## config.mk

```make
export PLATFORM = ihp-sg13g2
export DESIGN_NAME = conv_lut_quant
export DESIGN_NICKNAME = d
export VERILOG_FILES = /design/src/rtl/conv_lut_quant.sv
export SDC_FILE = /design/constraint.sdc
export NUM_CORES = 1
export LEC_CHECK = 0
export BUFFER_PORTS_ARGS = -buffer_cell sg13g2_buf_2
export CORE_MARGIN = 25
export CORE_UTILIZATION = 25
export CTS_BUF_LIST = sg13g2_buf_8
export DETAILED_ROUTE_END_ITERATION = 10
export HOLD_SLACK_MARGIN = 0.15
export PLACE_DENSITY = 0.45
export SYNTH_ARGS = -nofsm -noshare
export SYNTH_HDL_FRONTEND = slang
export SYNTH_SLANG_ARGS = --single-unit
```

## constraint.sdc

```tcl
create_clock -name clk -period 1 [get_ports clk]
set_clock_uncertainty 0.05 [all_clocks]
set_input_delay 0.2 -clock clk [delete_from_list [all_inputs] [get_ports clk]]
set_output_delay 0.2 -clock clk [all_outputs]
set_load 0.01 [all_outputs]
```

## src/rtl/conv_lut_quant.sv

```systemverilog
`default_nettype none
// ============================================================================
//  Module      : conv_lut_quant
//  Description : Two-stage requantisation pipeline for the conv datapath.
//                Maps LANES parallel IN_W-bit activations to OUT_W-bit codes,
//                either through a shared runtime-programmable table (mode 0)
//                or by keeping the top OUT_W bits of each lane (mode 1).
//                Valid/ready on both sides; back-pressure stalls both stages.
//  Revision    : 1.0 - initial release
// ============================================================================
module conv_lut_quant #(
    parameter int LANES = 4,
    parameter int IN_W  = 4,
    parameter int OUT_W = 2
) (
    input  logic                   clk,
    input  logic                   rst,
    input  logic                   in_valid,
    output logic                   in_ready,
    input  logic [LANES*IN_W-1:0]  in_data,
    input  logic                   in_mode,
    output logic                   out_valid,
    input  logic                   out_ready,
    output logic [LANES*OUT_W-1:0] out_data,
    input  logic                   cfg_we,
    input  logic [IN_W-1:0]        cfg_addr,
    input  logic [OUT_W-1:0]       cfg_data
);

    localparam int c_DEPTH = 2**IN_W;

    // Shared lookup table, one OUT_W-bit entry per possible input code
    logic [OUT_W-1:0]       r_table [c_DEPTH];

    // Stage 1: captured input beat and its mode
    logic                   r_s1_valid;
    logic [LANES*IN_W-1:0]  r_s1_data;
    logic                   r_s1_mode;

    // Stage 2: result registers, driven straight onto the output port
    logic                   r_out_valid;
    logic [LANES*OUT_W-1:0] r_out_data;

    logic                   w_stall;
    logic [LANES*OUT_W-1:0] w_lookup;

    // A full output stage that is not being drained freezes the whole pipe
    assign w_stall   = r_out_valid & ~out_ready;
    assign in_ready  = ~w_stall;
    assign out_valid = r_out_valid;
    assign out_data  = r_out_data;

    // Per-lane result: table entry or top OUT_W bits of the lane, by beat mode
    generate
        for (genvar k = 0; k < LANES; k++) begin : g_lane
            logic [IN_W-1:0] w_lane_in;
            assign w_lane_in = r_s1_data[k*IN_W +: IN_W];
            assign w_lookup[k*OUT_W +: OUT_W] = r_s1_mode ? w_lane_in[IN_W-1 -: OUT_W]
                                                          : r_table[w_lane_in];
        end
    endgenerate

    // Table storage: reset restores the MSB-threshold map (code 1 iff MSB set);
    // a write lands at the edge, so a lookup on the same edge sees the old value
    always_ff @(posedge clk) begin
        if (rst) begin
            for (int i = 0; i < c_DEPTH; i++) begin
                r_table[i] <= OUT_W'(i >> (IN_W-1));
            end
        end else if (cfg_we) begin
            r_table[cfg_addr] <= cfg_data;
        end
    end

    // Pipeline advance: both stages move together or hold together; a stalled
    // output stage keeps its data and never re-reads the table
    always_ff @(posedge clk) begin
        if (rst) begin
            r_s1_valid  <= 1'b0;
            r_s1_data   <= '0;
            r_s1_mode   <= 1'b0;
            r_out_valid <= 1'b0;
            r_out_data  <= '0;
        end else if (!w_stall) begin
            r_s1_valid  <= in_valid;
            if (in_valid) begin
                r_s1_data <= in_data;
                r_s1_mode <= in_mode;
            end
            r_out_valid <= r_s1_valid;
            if (r_s1_valid) begin
                r_out_data <= w_lookup;
            end
        end
    end

endmodule
`default_nettype wire

```

==> results of run 1 <==
-- through the flow --
stage                     hold WS, ns  worst slack [ns]
after CTS                      0.1757           -0.1394
after floorplan                0.2228          -0.03133
after detailed placement       0.2304           -0.1606
after global routing           0.1932           -0.1909
after global placement         0.2303           -0.1925
final                          0.1978           -0.1344
-- cell type report --
| class | count | share of cell area |
|---|---|---|
| clock buffers | 17 | 0.04011 |
| clock inverters | 5 | 0.002722 |
| inverters | 15 | 0.008167 |
| multi-input cells | 287 | 0.3677 |
| flip-flops and latches | 75 | 0.3684 |
| tie cells | 75 | 0.05445 |
| repair buffers | 146 | 0.1584 |
-- power by group --
| group | switching, W | total (W) | internal (W) |
|---|---|---|---|
| Combinational | 0.000291 | 0.000687 | 0.000396 |
| Sequential | 0.0000590 | 0.00421 | 0.00415 |
| Clock | 0.000844 | 0.00210 | 0.00125 |
| Total | 0.00119 | 0.00699 | 0.00579 |
-- metal layers --
layer	track usage	vias up	wire, um
Metal1	-	1862	-
Metal2	0.1134	1509	9422
Metal4	0	2	83
Metal3	0.07233	29	7265
Metal5	0	-	5
-- logic make-up (layout without fill, tap and decap cells) --
| family | count (synthesis) | in the layout | share of synthesized area |
|---|---|---|---|
| compound gates | 72 | 72 | 0.08831 |
| buf+inv | 43 | 183 | 0.05324 |
| flops | 75 | 75 | 0.4770 |
| mux | 54 | 54 | 0.1894 |
| other cells | 1 | 75 | 0.0009423 |
| simple gates | 161 | 161 | 0.1911 |
-- worst max-delay path: stages, from the launching register on --
cell and delay (ns):
dfrbpq_1 0.18, buf_8 0.09, buf_2 0.08, mux4_1 0.22, mux2_1 0.14, and2_1 0.09
nor4_2 0.09, o21ai_1 0.07
-- cell usage in the layout, fill, tap and decap left out, drive strengths merged --
master and instances:
and2 15, o21ai 27, nor4 6, nand3 6, nor2 6, nor2b 8, dlygate4sd3 18, nand2b 27
buf 145, a21oi 36, a22oi 6, a21o 3, mux4 24, nand3b 3, tiehi 75, nor3 24
dfrbpq 75, nand2 62, or2 4, mux2 30, inv 20
-- worst paths after layout --
path	endpoint	cells past startpoint	slack, ns
max	out_data[2]	7	-0.13
min	r_table[3][1]	4	0.20
max reg2reg	out_data[2]	7	-0.13
min reg2reg	out_data[2]	2	0.23
-- timing repair --
item / in CTS / in global routing
pin swaps: 16 / 7
hold endpoints to repair: 34 / 0
setup buffers: 3 / 4
resized for setup: 6 / 10
endpoints found under the setup margin: 40 / 38
hold buffers: 18 / 0
==> key figures, run 1 <==
Outcome
  • Status: finished, violations left
  • Failing checks: fanout limit, setup timing

STA
  • Maximum clock rate: 881.6 MHz
  • Worst slew margin: 0.9126
  • Final count of negative-setup-slack endpoints: 8
  • Final Max Slew Viols: 0
  • Final worst setup slack: -0.1344 ns
  • Final Hold Violating Endpoints: 0
  • Crit path time final: 1.134 ns
  • Slew @ Worst Pin: 0.2191 ns
  • Pins over their fanout limit: 1
  • RSZ-0062 raised after global routing: yes
  • Setup TNS: -0.6443 ns
  • Fin crit share: 1.134

Setup path
  • Worst Path Required: 1.06 ns
  • Crit. End Element: register
  • Critical Path Fanout Max: 7
  • CP Launch Type: register
  • WP data arrival: 1.20 ns
  • Crit Path Class: reg2reg

Logic synthesis
  • Post-Syn Area: 7702 um2
  • Count leader, synth: dfrbpq_1
  • Synthesized instance count: 406
  • Ys flop type: dfrbpq_1
  • Synth top area cells: dfrbpq_1 (48%), mux4_1 (12%), mux2_1 (7.1%), nand2_1 (5.8%), a21oi_1 (4.1%)
  • Post-synth top cells: dfrbpq_1 (75), nand2_1 (62), a21oi_1 (35)
  • Post-synth top area cell: dfrbpq_1
  • Syn avg cell area: 18.97 um2
  • Yosys top cell area share: 0.4770
  • Flops & latches, synth: 75
  • Synth warnings: 1
  • Netlist cell types: 29
  • Seq/Total Area, Yosys: 0.4770

CTS
  • CTS tree: built
  • Clock network latency to the later pin of the worst-skew pair: 0.23 ns
  • Root Driver: buf_8
  • Clock buffer depth: 2
  • H-tree depth: 4
  • Clk sinks: 75
  • Clk slew on worst S/H paths: 0.03 ns
  • Inserted Clock Buffers: 17

Cells and area
  • Post-layout util: 0.3291
  • Antenna cells: 0
  • Finished Cell Area: 9997 um2
  • Ratio of cells with drive above 1 in the final layout: 0.1984
  • Syn-to-layout area delta: 29.80%
  • Sequential Area: 3683 um2
  • Finished Layout Cells: 620
  • Area of the multi-input gates: 3676 um2
  • Filler Cell Count: 1,989
  • # nets final: 645

Floorplanning
  • Row Count: 46
  • Chip height: 225.5 um
  • I/O pin cnt: 38
  • Die width: 225.5 um
  • Die ar.: 50,860 um2
  • Tap cell count: 0
  • Core Box Area: 30,380 um2
  • Initial Util: 0.2535

Placement
  • Placed instance count: 573
  • GP Congestion: 0.4834
  • HPWL after DPL: 13,440 um
  • IO Port Bufs: 37
  • DP Area: 9145 um2

Detailed routing
  • Initial DRC count: 126
  • Router iterations before antenna repair: 4
  • Vias/cell: 5.487
  • # DRC: 0
  • DRT antenna net count: 0
  • Final wirelength: 16,780 um
  • Per-cell routed wire length: 27.06 um
  • Via Count: 3,402

Min path
  • Hold WC Path Type: in2reg
  • HP Start: cfg_addr[2]

Power
  • Total design power: 0.006988 W
  • Worst VDD drop: 6.370 mV
  • Leakage: 1325 nW
  • P per Cell Area: 699.0 nW/um2

Global routing
  • Total Routing Usage GR: 0.04536
  • Largest net degree at the start of global routing: 17
  • Overflow after GRT: 0
  • Number of global-route vias before repair: 3,658
  • First-pass GRT wire length: 25,570 um
  • Initial antenna violation count: 0

Flow run
  • Max-Cap Viols: 0
(Power assumes the default switching activity.)
==> run 2, diff against run 1 <==
--- a/config.mk
+++ b/config.mk
@@ -15,3 +15,4 @@
 export SYNTH_ARGS = -nofsm -noshare
 export SYNTH_HDL_FRONTEND = slang
 export SYNTH_SLANG_ARGS = --single-unit
+export TNS_END_PERCENT = 1
==> run 2 against run 1 <==
The run still ends with fanout limit, setup timing unresolved. Via count is 1.2% higher. Power is 0.34% lower. Register-to-register slack better by 0.04 ns. Core utilization is 0.054 points higher. First-iteration DRC count is 24% higher. Sequential share of layout area is 0.078 points lower. Global-route usage hardly changed. Clock power hardly changed. Fmax is 3.9% higher. Wire length is 0.15% higher. Critical path depth stayed put. Non-clock buffer count stayed put. Largest power group unchanged. Highest routed layer unchanged.
==> key figures, run 2 (synthesis gave the netlist of run 1 again) <==
Outcome
  • Status: finished, violations left
  • Failing checks: fanout limit, setup timing

Floorplanning
  • Row Count: 46 (unchanged)
  • Initial Util: 0.2535 (unchanged)
  • Die ar.: 50,860 um2 (unchanged)
  • Chip height: 225.5 um (unchanged)
  • Tap cell count: 0 (unchanged)
  • Core Box Area: 30,380 um2 (unchanged)
  • Die width: 225.5 um (unchanged)
  • I/O pin cnt: 38 (unchanged)

Cells and area
  • Finished Cell Area: 10,010 um2 (+0.16%)
  • Filler Cell Count: 2,023 (+1.7%)
  • Ratio of cells with drive above 1 in the final layout: 0.1871 (-0.01129)
  • # nets final: 645 (unchanged)
  • Most frequent cells in the layout: tiehi (75), dfrbpq_1 (71), nand2_1 (61)
  • Post-layout util: 0.3296 (+0.0005380)
  • Syn-to-layout area delta: 30.01%
  • Commonest non-fill, non-tap cell in the layout: tiehi
  • Antenna cells: 0 (unchanged)
  • Area of the multi-input gates: 3656 um2 (-0.54%)
  • Sequential Area: 3681 um2 (about the same)

CTS
  • Clock buffer depth: 2 (unchanged)
  • H-tree depth: 4 (unchanged)
  • Inserted Clock Buffers: 17 (unchanged)
  • CTS tree: built
  • Root Driver: buf_8
  • Clk sinks: 75 (unchanged)
  • Clock network latency to the later pin of the worst-skew pair: 0.23 ns (about the same)
  • Clk slew on worst S/H paths: 0.03 ns (about the same)

Setup path
  • Worst R2R Path Depth: 7 (unchanged)
  • Crit-path slowest cell: mux4_1
  • Most common cell on crit path: buf_8
  • CP Launch Type: register
  • CP Cell Sequence: buf_8 > buf_8 > mux4_1 > a22oi_1 > nor2_1 > nor4_2 > o21ai_1
  • Crit. End Element: register
  • Crit Path Class: reg2reg
  • Critical path's largest stage delay: 0.21 ns (about the same)
  • Worst Path Required: 1.06 ns (about the same)
  • Flop-to-flop setup slack: -0.09 ns (+0.04 ns)
  • WP data arrival: 1.16 ns (-0.04 ns)
  • Critical Path Fanout Max: 6 (-1)
  • RR Endpoint: out_data[2]

Power
  • Total design power: 0.006964 W (-0.34%)
  • P per Cell Area: 695.5 nW/um2 (-0.50%)
  • Leakage: 1320 nW (-0.39%)
  • Worst VDD drop: 22.39 mV (+250%)

Global routing
  • Metal3 Track Usage GR: 0.07320 (+0.0008722)
  • Initial antenna violation count: 0 (unchanged)
  • Overflow after GRT: 0 (unchanged)
  • GR Util Metal2: 0.1145 (+0.001115)
  • Total Routing Usage GR: 0.04585 (+0.0004914)
  • Gr busiest metal: Metal2
  • First-pass GRT wire length: 26,080 um (+2.0%)
  • Largest net degree at the start of global routing: 17 (unchanged)
  • Number of global-route vias before repair: 3,736 (+2.1%)
  • Metal4 GRT Util: 0 (unchanged)

Placement
  • HPWL after DPL: 13,520 um (+0.58%)
  • GP Congestion: 0.4815 (-0.39%)
  • IO Port Bufs: 37 (unchanged)
  • DP Area: 9244 um2 (+1.1%)

Detailed routing
  • Initial DRC count: 156 (+24%)
  • # DRC: 0 (unchanged)
  • Per-cell routed wire length: 27.10 um (+0.15%)
  • Via Count: 3,443 (+1.2%)
  • Vias/cell: 5.553 (+1.2%)
  • DRT antenna net count: 0 (unchanged)
  • Final wirelength: 16,800 um (+0.15%)
  • Router iterations before antenna repair: 4 (unchanged)

STA
  • Crit path time final: 1.091 ns (-0.04308 ns)
  • Fin crit share: 1.091 (-0.04308)
  • Worst slew margin: 0.8994 (-0.01325)
  • Slew @ Worst Pin: 0.2524 ns (+0.03322 ns)
  • Final Hold Violating Endpoints: 0 (unchanged)
  • Final count of negative-setup-slack endpoints: 8 (unchanged)
  • Final Max Slew Viols: 0 (unchanged)
  • Final worst setup slack: -0.09128 ns (+0.04308 ns)
  • RSZ-0062 raised after global routing: yes
  • Pins over their fanout limit: 1 (unchanged)
  • Maximum clock rate: 916.4 MHz (+3.9%)

Min path
  • Min-Delay Path Depth: 4 (unchanged)
  • HP Start: cfg_addr[2]
  • Worst Hold Path EP: r_table[3][1]
  • Hold WC Path Type: in2reg

Flow run
  • Max-Cap Viols: 0 (unchanged)
[run 2: changes by cell type in the layout (fill, tap and decap cells not counted), moves of 2 or more]
cell and change:
nor4_2 -2, nor4_1 +2, buf_2 -5, buf_1 +4
[run 2: layer usage]
layer,wire length [um],vias to the layer above
Metal1,-,1864
Metal2,9193,1542
Metal3,7322,35
Metal4,279,2
Metal5,7,-
[run 2: worst max-delay path: cells and delay by family, from the launching register on]
| kind | cells | cell delay [ns] |
|---|---|---|
| buffers and inverters | 2 | 0.17 |
| muxes | 1 | 0.21 |
| AOI/OAI and AO/OA | 2 | 0.17 |
| and+or+nand+nor | 2 | 0.18 |
| DFF | 1 | 0.18 |
[run 2: power by group]
part / switching [W] / internal [W] / total [W]
Sequential: 0.0000553 / 0.00415 / 0.00420
Clock: 0.000821 / 0.00125 / 0.00207
Combinational: 0.000291 / 0.000400 / 0.000691
Total: 0.00117 / 0.00580 / 0.00696
[run 2: timing repair]
action | in CTS | in global routing
pin swaps | 9 | 1
endpoints found under the setup margin | 9 | 42
hold endpoints to repair | 37 | 0
resized for setup | 5 | 5
hold buffers | 18 | 0
setup buffers | 1 | 0
[run 2: stage by stage]
stage                     setup slack, ns  TNS [ns]  cells  hold WS (ns)
final                            -0.09128   -0.4550    620        0.1929
after global routing              -0.1756   -0.9742    620        0.2039
after CTS                         -0.1178   -0.5736    620        0.1773
after detailed placement          -0.1640    -4.746    579        0.2311
after global placement            -0.1275    -3.713    578        0.2289
after floorplan                  -0.03133  -0.06266    480        0.2228
[run 2: layout make-up]
cell class                      count  area share
Sequential cell                    75      0.3676
Multi-Input combinational cell    287      0.3651
Timing Repair Buffer              146      0.1620
Tie cell                           75     0.05436
Clock buffer                       17     0.04004
Inverter                           15    0.008154
Clock inverter                      5    0.002718
[run 2: worst max-delay path by stage]
stage,startpoint,end,slack (ns),depth (start not counted)
detailed placement,rst,r_table[6][0],-0.16,7
floorplan,register,out_data[0],-0.03,6
global route,register,out_data[2],-0.18,6
CTS,register,out_data[2],-0.12,6
finish,register,out_data[2],-0.09,7
global placement,rst,r_table[2][0],-0.13,6
==> run 3, diff against run 2 <==
--- a/config.mk
+++ b/config.mk
@@ -12,6 +12,7 @@
 export DETAILED_ROUTE_END_ITERATION = 10
 export HOLD_SLACK_MARGIN = 0.15
 export PLACE_DENSITY = 0.45
+export SETUP_SLACK_MARGIN = 0.15
 export SYNTH_ARGS = -nofsm -noshare
 export SYNTH_HDL_FRONTEND = slang
 export SYNTH_SLANG_ARGS = --single-unit
==> run 3 against run 2 <==
The flow still finishes with violations (fanout limit, setup timing). Design area increased by 2.7%. Fmax is 0.87% lower. Critical path depth unchanged.
==> key figures, run 3 (synthesis gave the netlist of run 1 again) <==
Global routing
  • Overflow after GRT: 0 (unchanged)
  • Metal3 Track Usage GR: 0.08233 (+0.009125)
  • Total Routing Usage GR: 0.04581 (about the same)
  • Largest net degree at the start of global routing: 17 (unchanged)
  • Gr busiest metal: Metal2
  • Metal4 GRT Util: 0.001287 (+0.001287)
  • Initial antenna violation count: 0 (unchanged)
  • Number of global-route vias before repair: 3,799 (+1.7%)
  • First-pass GRT wire length: 25,890 um (-0.72%)
  • GR Util Metal2: 0.1014 (-0.01313)

Power
  • Internal power: 0.005822 W (+0.45%)
  • Comb pwr share: 0.105 (+0.006)
  • P per Cell Area: 682.7 nW/um2 (-1.8%)
  • Sequential power share: 0.599 (-0.004)
  • Switching Share: 0.1703 (+0.002719)
  • Total design power: 0.007019 W (+0.78%)
  • Worst VDD drop: 10.05 mV (-55%)
  • Leakage: 1313 nW (-0.53%)
  • Share of power burned in the clock network: 0.296 (-0.002)
  • Switching Power: 0.001195 W (+2.4%)

CTS
  • Clk slew on worst S/H paths: 0.03 ns (about the same)
  • Clock buffer depth: 2 (unchanged)
  • Root Driver: buf_8
  • CTS tree: built
  • Clk sinks: 75 (unchanged)
  • Inserted Clock Buffers: 17 (unchanged)
  • H-tree depth: 4 (unchanged)
  • Clock network latency to the later pin of the worst-skew pair: 0.24 ns (about the same)

Outcome
  • Failing checks: fanout limit, setup timing
  • Status: finished, violations left

STA
  • Final count of negative-setup-slack endpoints: 8 (unchanged)
  • Maximum clock rate: 908.4 MHz (-0.87%)
  • RSZ-0062 raised after global routing: yes
  • Fin crit share: 1.101 (+0.009582)
  • Worst slew margin: 0.8954 (-0.003929)
  • Final Max Slew Viols: 0 (unchanged)
  • Final Hold Violating Endpoints: 0 (unchanged)
  • Crit path time final: 1.101 ns (+0.009582 ns)
  • Final worst setup slack: -0.1009 ns (-0.009582 ns)
  • Pins over their fanout limit: 1 (unchanged)
  • Slew @ Worst Pin: 0.2622 ns (+0.009851 ns)

Placement
  • IO Port Bufs: 37 (unchanged)
  • Place WS: -0.2025 ns (-0.03856 ns)
  • GP Congestion: 0.5008 (+4.0%)
  • HPWL after DPL: 13,160 um (-2.7%)

Cells and area
  • Ratio of cells with drive above 1 in the final layout: 0.2618 (+0.07469)
  • Filler Cell Count: 1,984 (-1.9%)
  • Antenna cells: 0 (unchanged)
  • # nets final: 640 (-0.78%)
  • Commonest non-fill, non-tap cell in the layout: tiehi
  • Most frequent cells in the layout: tiehi (75), dfrbpq_1 (72), buf_1 (51)
  • Syn-to-layout area delta: 33.47%

Detailed routing
  • # DRC: 0 (unchanged)
  • Router iterations before antenna repair: 4 (unchanged)
  • Per-cell routed wire length: 27.28 um (+0.66%)
  • Final wirelength: 16,780 um (-0.15%)
  • Via Count: 3,442 (-0.029%)
  • Vias/cell: 5.597 (+0.78%)
  • DRT antenna net count: 0 (unchanged)
  • Initial DRC count: 85 (-46%)

Setup path
  • Crit Path Class: reg2reg
  • Worst Path Required: 1.06 ns (about the same)
  • Critical Path Fanout Max: 7 (+1)
  • Crit. End Element: register
  • WP data arrival: 1.17 ns (about the same)
  • CP Launch Type: register

Floorplanning
  • Initial Util: 0.2535 (unchanged)
  • Die width: 225.5 um (unchanged)
  • Chip height: 225.5 um (unchanged)
  • Core Box Area: 30,380 um2 (unchanged)
  • Die ar.: 50,860 um2 (unchanged)
  • I/O pin cnt: 38 (unchanged)
  • Tap cell count: 0 (unchanged)
  • Row Count: 46 (unchanged)

Min path
  • Hold WC Path Type: in2reg

Flow run
  • Max-Cap Viols: 0 (unchanged)
[run 3: cell count changes in the layout (fill, tap and decap cells not counted), sizes merged]
cell  delta
buf      -5
[run 3: repair_timing]
| item | 4_1_cts | 5_1_grt |
|---|---|---|
| pin swaps | 40 | 32 |
| hold endpoints to repair | 34 | 0 |
| setup buffers | 2 | 1 |
| setup endpoints to repair | 53 | 68 |
| resized for setup | 55 | 14 |
| hold buffers | 18 | 0 |
[run 3: worst max-delay path: stages, from the launching register on]
cell and delay [ns]:
dfrbpq_1 0.19, buf_8 0.10, buf_8 0.07, mux4_1 0.21
a22oi_1 0.12, nor2_1 0.07, nor4_2 0.11, o21ai_1 0.08
[run 3: area by class of cell]
class	count	area, um2	share of cell area
Sequential cell	75	3680	0.3579
Inverter	15	83.46	0.008119
Clock inverter	5	27.22	0.002647
Timing Repair Buffer	141	1684	0.1638
Tie cell	75	544.3	0.05295
Multi-Input combinational cell	287	3861	0.3756
Clock buffer	17	401.0	0.03900
[run 3: power groups by stage]
stage / sequential (W) / combinational [W] / clock (W)
2_1_floorplan: 0.00421 / 0.000429 / 0
3_3_place_gp: 0.00423 / 0.000613 / 0
3_5_place_dp: 0.00424 / 0.000616 / 0
4_1_cts: 0.00420 / 0.000717 / 0.00213
5_1_grt: 0.00421 / 0.000801 / 0.00225
6_report: 0.00420 / 0.000738 / 0.00208
[run 3: per-stage QoR]
stage          utilization  hold WS (ns)  instances  instance area (um2)  setup TNS, ns
2_1_floorplan            -        0.2228        480                 8272              0
3_3_place_gp        0.3008        0.2289        572                 9139         -5.872
3_5_place_dp        0.3008        0.2322        572                 9139         -6.318
4_1_cts             0.3343        0.1744        614                10160        -0.5514
5_1_grt             0.3384        0.1811        615                10280         -1.037
6_report            0.3384        0.1909        615                10280        -0.5013
[run 3: final timing paths]
| path | to | slack (ns) | startpoint | depth (start not counted) |
|---|---|---|---|---|
| setup / recovery | out_data[0] | -0.10 | register | 7 |
| hold / removal | r_table[3][0] | 0.19 | cfg_addr[3] | 4 |
| setup reg to reg | out_data[0] | -0.10 | register | 7 |
| hold reg to reg | out_data[7] | 0.24 | out_data[7] | 2 |
[run 3: routing by layer]
metal	wire length [um]	vias up
Metal2	8418	1558
Metal1	-	1856
Metal5	0	-
Metal3	8195	28
Metal4	163	0
